[config.mk]
export PLATFORM = asap7
export DESIGN_NAME = ygb_dot_sched_flat
export DESIGN_NICKNAME = d
export VERILOG_FILES = /design/src/rtl/soml_pkg.sv /design/src/rtl/ygb_dot_sched_if.sv /design/src/rtl/soml_tag_fifo.sv /design/src/rtl/ygb_dot_sched.sv /design/src/flat_wrapper.sv
export SDC_FILE = /design/constraint.sdc
export NUM_CORES = 1
export LEC_CHECK = 0
export ABC_CLOCK_PERIOD_IN_PS = 630
export BUFFER_PORTS_ARGS = -buffer_cell BUFx4_ASAP7_75t_R
export CAP_MARGIN = 25
export CORE_ASPECT_RATIO = 1.1
export CORE_MARGIN = 2.5
export CORE_UTILIZATION = 55
export CORNER = TC
export CTS_CLUSTER_SIZE = 12
export DETAILED_ROUTE_END_ITERATION = 16
export PLACE_DENSITY = 0.88
export SLEW_MARGIN = 40
export SYNTH_ARGS = -nofsm -noshare
export SYNTH_HDL_FRONTEND = slang
export SYNTH_SLANG_ARGS = --single-unit
[constraint.sdc]
# times in ps, capacitances in fF
create_clock -name clk -period 630 [get_ports clk]
set_input_delay 189 -clock clk [delete_from_list [all_inputs] [get_ports clk]]
set_output_delay 189 -clock clk [all_outputs]
set_load 2 [all_outputs]
[src/rtl/soml_pkg.sv]
// Shared types and constants for the SOML dot-product scheduler slice.
package soml_pkg;

  localparam int ADDR_W     = 2;
  localparam int DW_DEFAULT = 16;

  typedef struct packed {
    logic [ADDR_W-1:0] row;
    logic [ADDR_W-1:0] col;
  } res_tag_t;

  typedef enum logic [1:0] {
    IDLE,
    RUN,
    DRAIN,
    DONE
  } state_t;

endpackage

[src/rtl/ygb_dot_sched_if.sv]
// Datapath select/result bus plus the tagged result handshake of the scheduler.
interface ygb_dot_sched_if
  import soml_pkg::*;
#(
  parameter int DW = DW_DEFAULT
);

  logic [ADDR_W-1:0] dp_addr_row;
  logic [ADDR_W-1:0] dp_addr_col;
  logic              dp_issue;
  logic [DW-1:0]     dp_result;
  logic [DW-1:0]     res_data;
  logic [ADDR_W-1:0] res_row;
  logic [ADDR_W-1:0] res_col;
  logic              res_valid;
  logic              res_ready;

  modport master (
    output dp_addr_row, dp_addr_col, dp_issue,
    output res_data, res_row, res_col, res_valid,
    input  dp_result, res_ready
  );

  modport slave (
    input  dp_addr_row, dp_addr_col, dp_issue,
    input  res_data, res_row, res_col, res_valid,
    output dp_result, res_ready
  );

endinterface

[src/rtl/soml_tag_fifo.sv]
// Synchronous FIFO carrying {tag, data}; head is shown combinationally from the read pointer.
module soml_tag_fifo
  import soml_pkg::*;
#(
  parameter int DEPTH = 4,
  parameter int DW    = DW_DEFAULT
) (
  input  logic                   clk,
  input  logic                   rst,
  input  logic                   push,
  input  res_tag_t               push_tag,
  input  logic [DW-1:0]          push_data,
  input  logic                   pop,
  output res_tag_t               head_tag,
  output logic [DW-1:0]          head_data,
  output logic                   valid,
  output logic [$clog2(DEPTH):0] count
);

  localparam int PW = $clog2(DEPTH);
  localparam int CW = PW + 1;

  res_tag_t      tag_mem  [DEPTH];
  logic [DW-1:0] data_mem [DEPTH];
  logic [PW-1:0] wr_ptr;
  logic [PW-1:0] rd_ptr;
  logic          do_pop;

  always_comb begin
    do_pop = pop && (count != '0);
  end

  // Storage is cleared on reset so the head reads zero while empty after reset.
  always_ff @(posedge clk or posedge rst) begin
    if (rst) begin
      wr_ptr <= '0;
      rd_ptr <= '0;
      count  <= '0;
      for (int unsigned i = 0; i < DEPTH; i++) begin
        tag_mem[i]  <= '0;
        data_mem[i] <= '0;
      end
    end else begin
      if (push) begin
        tag_mem[wr_ptr]  <= push_tag;
        data_mem[wr_ptr] <= push_data;
        wr_ptr           <= wr_ptr + PW'(1);
      end
      if (do_pop) begin
        rd_ptr <= rd_ptr + PW'(1);
      end
      if (push && !do_pop) begin
        count <= count + CW'(1);
      end else if (!push && do_pop) begin
        count <= count - CW'(1);
      end
    end
  end

  assign head_tag  = tag_mem[rd_ptr];
  assign head_data = data_mem[rd_ptr];
  assign valid     = (count != '0);

  a_no_push_when_full : assert property (@(posedge clk) disable iff (rst)
    !(push && (count == CW'(DEPTH))));

endmodule

[src/rtl/ygb_dot_sched.sv]
// Row-major (row, col) issue scheduler for the cmult/vadd dot-product datapath,
// with credit-limited issue, a LAT-deep tag pipeline and a tagged result FIFO.
module ygb_dot_sched
  import soml_pkg::*;
#(
  parameter int NROW       = 2,
  parameter int NCOL       = 2,
  parameter int LAT        = 4,
  parameter int DW         = DW_DEFAULT,
  parameter int FIFO_DEPTH = 4
) (
  input  logic            clk,
  input  logic            rst,
  input  logic            start,
  output logic            busy,
  output logic            done,
  ygb_dot_sched_if.master bus
);

  localparam int FCW = $clog2(FIFO_DEPTH) + 1;
  localparam int CW  = $clog2(LAT + FIFO_DEPTH + 1) + 1;
  localparam logic [ADDR_W-1:0] LAST_ROW = ADDR_W'(NROW - 1);
  localparam logic [ADDR_W-1:0] LAST_COL = ADDR_W'(NCOL - 1);

  state_t            state;
  logic [ADDR_W-1:0] row_cnt;
  logic [ADDR_W-1:0] col_cnt;
  logic [CW-1:0]     inflight;
  logic [FCW-1:0]    fifo_count;
  logic [LAT-1:0]    pipe_vld;
  res_tag_t          pipe_tag [LAT];
  res_tag_t          head_tag;
  logic              credit;
  logic              issue_now;
  logic              pop;
  logic              drain_empty;

  // Inflight counts from the issue decision, so a result is always covered by
  // either inflight or fifo_count and the credit sum never under-reports.
  always_comb begin
    pop         = bus.res_valid && bus.res_ready;
    credit      = (inflight + CW'(fifo_count)) < CW'(FIFO_DEPTH);
    issue_now   = (state == RUN) && credit;
    drain_empty = (inflight == '0) &&
                  ((fifo_count == '0) || ((fifo_count == FCW'(1)) && pop));
  end

  always_ff @(posedge clk or posedge rst) begin
    if (rst) begin
      state           <= IDLE;
      busy            <= 1'b0;
      done            <= 1'b0;
      bus.dp_issue    <= 1'b0;
      bus.dp_addr_row <= '0;
      bus.dp_addr_col <= '0;
      row_cnt         <= '0;
      col_cnt         <= '0;
    end else begin
      done         <= 1'b0;
      bus.dp_issue <= 1'b0;
      case (state)
        IDLE: begin
          if (start) begin
            state   <= RUN;
            busy    <= 1'b1;
            row_cnt <= '0;
            col_cnt <= '0;
          end
        end
        RUN: begin
          if (credit) begin
            bus.dp_issue    <= 1'b1;
            bus.dp_addr_row <= row_cnt;
            bus.dp_addr_col <= col_cnt;
            if (col_cnt == LAST_COL) begin
              col_cnt <= '0;
              if (row_cnt == LAST_ROW) begin
                state <= DRAIN;
              end else begin
                row_cnt <= row_cnt + ADDR_W'(1);
              end
            end else begin
              col_cnt <= col_cnt + ADDR_W'(1);
            end
          end
        end
        // Finishing on the edge that pops the last entry makes done line up
        // with the cycle right after the final result is consumed.
        DRAIN: begin
          if (drain_empty) begin
            state <= DONE;
            busy  <= 1'b0;
            done  <= 1'b1;
          end
        end
        DONE: begin
          state <= IDLE;
        end
        default: begin
          state <= IDLE;
        end
      endcase
    end
  end

  always_ff @(posedge clk or posedge rst) begin
    if (rst) begin
      inflight <= '0;
    end else if (issue_now && !pipe_vld[LAT-1]) begin
      inflight <= inflight + CW'(1);
    end else if (!issue_now && pipe_vld[LAT-1]) begin
      inflight <= inflight - CW'(1);
    end
  end

  always_ff @(posedge clk or posedge rst) begin
    if (rst) begin
      pipe_vld <= '0;
      for (int unsigned i = 0; i < LAT; i++) begin
        pipe_tag[i] <= '0;
      end
    end else begin
      pipe_vld[0] <= bus.dp_issue;
      pipe_tag[0] <= '{row: bus.dp_addr_row, col: bus.dp_addr_col};
      for (int unsigned i = 1; i < LAT; i++) begin
        pipe_vld[i] <= pipe_vld[i-1];
        pipe_tag[i] <= pipe_tag[i-1];
      end
    end
  end

  soml_tag_fifo #(
    .DEPTH (FIFO_DEPTH),
    .DW    (DW)
  ) u_fifo (
    .clk       (clk),
    .rst       (rst),
    .push      (pipe_vld[LAT-1]),
    .push_tag  (pipe_tag[LAT-1]),
    .push_data (bus.dp_result),
    .pop       (bus.res_ready),
    .head_tag  (head_tag),
    .head_data (bus.res_data),
    .valid     (bus.res_valid),
    .count     (fifo_count)
  );

  assign bus.res_row = head_tag.row;
  assign bus.res_col = head_tag.col;

endmodule

[src/flat_wrapper.sv]
// flat-port wrapper written by rule: the top's interface ports become plain ports
module ygb_dot_sched_flat import soml_pkg::*;
#(
  parameter int NROW       = 2,
  parameter int NCOL       = 2,
  parameter int LAT        = 4,
  parameter int DW         = DW_DEFAULT,
  parameter int FIFO_DEPTH = 4
)
  (clk, rst, start, busy, done, bus_dp_addr_row, bus_dp_addr_col, bus_dp_issue, bus_res_data, bus_res_row, bus_res_col, bus_res_valid, bus_dp_result, bus_res_ready);
  ygb_dot_sched_if #(.DW(DW)) bus_i ();
  input  logic clk;
  input  logic rst;
  input  logic start;
  output logic busy;
  output logic done;
  output wire logic [$bits(bus_i.dp_addr_row)-1:0] bus_dp_addr_row;
  output wire logic [$bits(bus_i.dp_addr_col)-1:0] bus_dp_addr_col;
  output wire logic [$bits(bus_i.dp_issue)-1:0] bus_dp_issue;
  output wire logic [$bits(bus_i.res_data)-1:0] bus_res_data;
  output wire logic [$bits(bus_i.res_row)-1:0] bus_res_row;
  output wire logic [$bits(bus_i.res_col)-1:0] bus_res_col;
  output wire logic [$bits(bus_i.res_valid)-1:0] bus_res_valid;
  input wire logic [$bits(bus_i.dp_result)-1:0] bus_dp_result;
  input wire logic [$bits(bus_i.res_ready)-1:0] bus_res_ready;
  assign bus_dp_addr_row = bus_i.dp_addr_row;
  assign bus_dp_addr_col = bus_i.dp_addr_col;
  assign bus_dp_issue = bus_i.dp_issue;
  assign bus_res_data = bus_i.res_data;
  assign bus_res_row = bus_i.res_row;
  assign bus_res_col = bus_i.res_col;
  assign bus_res_valid = bus_i.res_valid;
  assign bus_i.dp_result = bus_dp_result;
  assign bus_i.res_ready = bus_res_ready;
  ygb_dot_sched #(.NROW(NROW), .NCOL(NCOL), .LAT(LAT), .DW(DW), .FIFO_DEPTH(FIFO_DEPTH)) u_core (.clk(clk), .rst(rst), .start(start), .busy(busy), .done(done), .bus(bus_i));
endmodule
==> results.cfg <==
[outcome]
status = finished, final reports clean

[worst_setup_path]
slowest_delay_ps = 65
rr_startpoint = u_core.inflight[2]$_DFFE_PP0P_
crit_fanout = 44
reg2regPathDepth = 12
cpMostUsedCell = AO21x1
crit_path_end_kind = output port
worst_path_max_delay_cell = BUFx3
critPathArrivalTime_ps = 328
required_ps = 441
worst-setup-path-type = flip-flop to output port
cp-startpoint = u_core.u_fifo.rd_ptr[1]$_DFFE_PP0P_
cp_cell_sequence = BUFx3 -> NOR2x1 -> AO21x1 -> AO21x1 -> BUFx4
r2r-end = u_core.inflight[3]$_DFFE_PP0P_
worst_setup_path_start_kind = flip-flop
r2r_slack_ps = 159

[drt]
m3WireLength_um = 856
wl_um = 1600
post-route-drc-count = 0
m2Wirelength_um = 547
vias_per_cell = 6.53
wl_per_cell_um = 1.83
top_layer = M5
vias = 5719
drt_iter0_markers = 167
dr.pass1.iters = 4
detail-route-antenna-nets = 0
wl_m4_um = 151

[floorplan]
die_h_um = 18.4
start_util_pct = 56.9
dieWidth_um = 17.1
die_area_um2 = 315
core_area_um2 = 157
design.portCount = 48
rows = 48

[clock_network]
cts_resized = 0
cts_root_buf = BUFx4
htree_levels = 4
cts_hold_buf = 0
clockBufferDepth = 2
cts_tree = built
cts_buffers = 17
clkTransAtPathRegs_ps = 14
cts.sinks = 125
postCtsSetupBuffers = 0
clk_latency_ps = 86

[final_layout]
drive_above_1_share_pct = 28.2
fin_nets = 790
finish.utilization_pct = 67.3
fin_area_um2 = 106
layout_common_cells = 125 x DFFASRHQNx1, 125 x TIEHIx1, 110 x NAND2x1
fill_cells = 731
stdcell_count = 876
syn2layout_area_growth_pct = 18.3
diodes = 0

[yosys]
async_reset_ff_share_pct = 100
netlist_area_um2 = 89.2
synth_area_leaders = DFFASRHQNx1 53%, NAND2x1 11%, OA21x2 11%
ys_warn_count = 1
yosys.area.top_type = DFFASRHQNx1
ys.flop_type = DFFASRHQNx1
synth.top_cell.area_share_pct = 53.1
yosys.cell_types.count = 33
yosysSeqAreaShare_pct = 53.1
avgSynthCellArea_um2 = 0.147
syn_inst = 606
synth_seq_cells = 125

[global_routing]
grt_first_pass_wirelength_um = 2660
grt_max_degree = 89
grt_use_total_pct = 6.33
grt_pass1_vias = 5368
gr-total-overflow = 0

[place]
post_dp_cell_area_um2 = 100
pre_cts_ws_ps = 164
dp_hpwl_um = 1070
routabilityCongestion = 0.550
dp.cells = 845
numPortBuffers = 47

[timing]
rsz0062_at_grt = false
setup_viol = 0
fin_ws_ps = 113
hold_slack_ps = 42.3
setup_tns_ps = 0
slew_viol_final = 0
worst_pin_slew_ps = 145
hold_viol = 0
relSlewSlack_pct = 54.7
post-route-period-util_pct = 82.1
fin_crit_ps = 517
fin_skew_ps = 9.05
fmax_ghz = 1.93

[min_path]
min_path_cells = 1
min_from = u_core.pipe_tag[9]$_DFF_PP0_
whs_endpoint = u_core.pipe_tag[5]$_DFF_PP0_
min_path_type = flip-flop to flip-flop

[power]
power.density_nw_per_um2 = 12800
leakage_nw = 68.1
p_total_mw = 1.36
irDropWorstVdd_v = 0.00299

[flow_run]
max_cap_violations = 0
==> synth_stat cells (4+ instances only) <==
cell type,number
OR3x1,11
AND2x2,6
INVx1,86
OA21x2,92
OAI21x1,4
OA211x2,22
AND4x1,4
XNOR2x2,7
DFFASRHQNx1,125
AO21x1,48
NAND2x1,110
NOR2x1,23
AOI21x1,5
BUFx2,32
AND3x1,6
==> worst max-delay path: cells and delay by family (launching register included) <==
family / cells / cell delay (ps)
buffers and inverters: 2 / 93
DFF: 1 / 59
AOI/OAI and AO/OA: 2 / 50
and+or+nand+nor: 1 / 32
==> how the worst max path moves through the flow <==
stage,to
after CTS,bus_res_col[1]
after global routing,bus_res_data[1]
final,bus_res_data[3]
after detailed placement,u_core.inflight[3]$_DFFE_PP0P_
after global placement,u_core.inflight[3]$_DFFE_PP0P_
after floorplan,u_core.bus.dp_addr_col[0]$_DFFE_PP0P_
==> state kept, by name, summed over array words and instances (netlist names) <==
signal and flops:
u_core.col_cnt 2, u_core.busy 1, u_core.done 1, u_core.pipe_tag 16
u_core.u_fifo.wr_ptr 2, u_core.u_fifo.tag_mem 16, u_core.u_fifo.count 3, u_core.u_fifo.rd_ptr 2
u_core.inflight 5, u_core.bus.dp_addr_row 2, u_core.bus.dp_addr_col 2, u_core.u_fifo.data_mem 64
u_core.state 2, u_core.bus.dp_issue 1, u_core.row_cnt 2, u_core.pipe_vld 4
==> cells by family after synthesis <==
family / count (synthesis) / share of synthesized area (%)
AND/OR/NAND/NOR: 166 / 16.5
adder cells (fa/ha/maj): 2 / 0.458
other: 1 / 0.0490
flip-flops: 125 / 53.1
AO/OA/AOI/OAI: 179 / 20.6
buffers and inverters: 124 / 7.66
XOR/XNOR: 9 / 1.63
==> per-layer routing <==
metal	track usage, %	up-vias
M7	0	-
M6	0	0
M5	1.98	0
M4	2.19	42
M3	13.4	319
M2	13.2	3214
M1	-	2144
==> layout make-up <==
class	instances	area [um2]	share of cell area (%)
clock buffers	28	5.18	4.90
multi-input cells	356	35.0	33.1
well taps	96	2.80	2.65
clock inverters	3	0.219	0.207
inverters	88	4.01	3.80
flip-flops and latches	125	47.4	44.9
repair buffers	55	5.55	5.26
tie cells	125	5.47	5.18
==> where the power goes <==
group	switching (mW)	internal (mW)
sequential	0.0959	0.406
combinational	0.267	0.332
clock	0.0893	0.167
total	0.452	0.904
No activity file was read; power rests on OpenSTA's default activity.
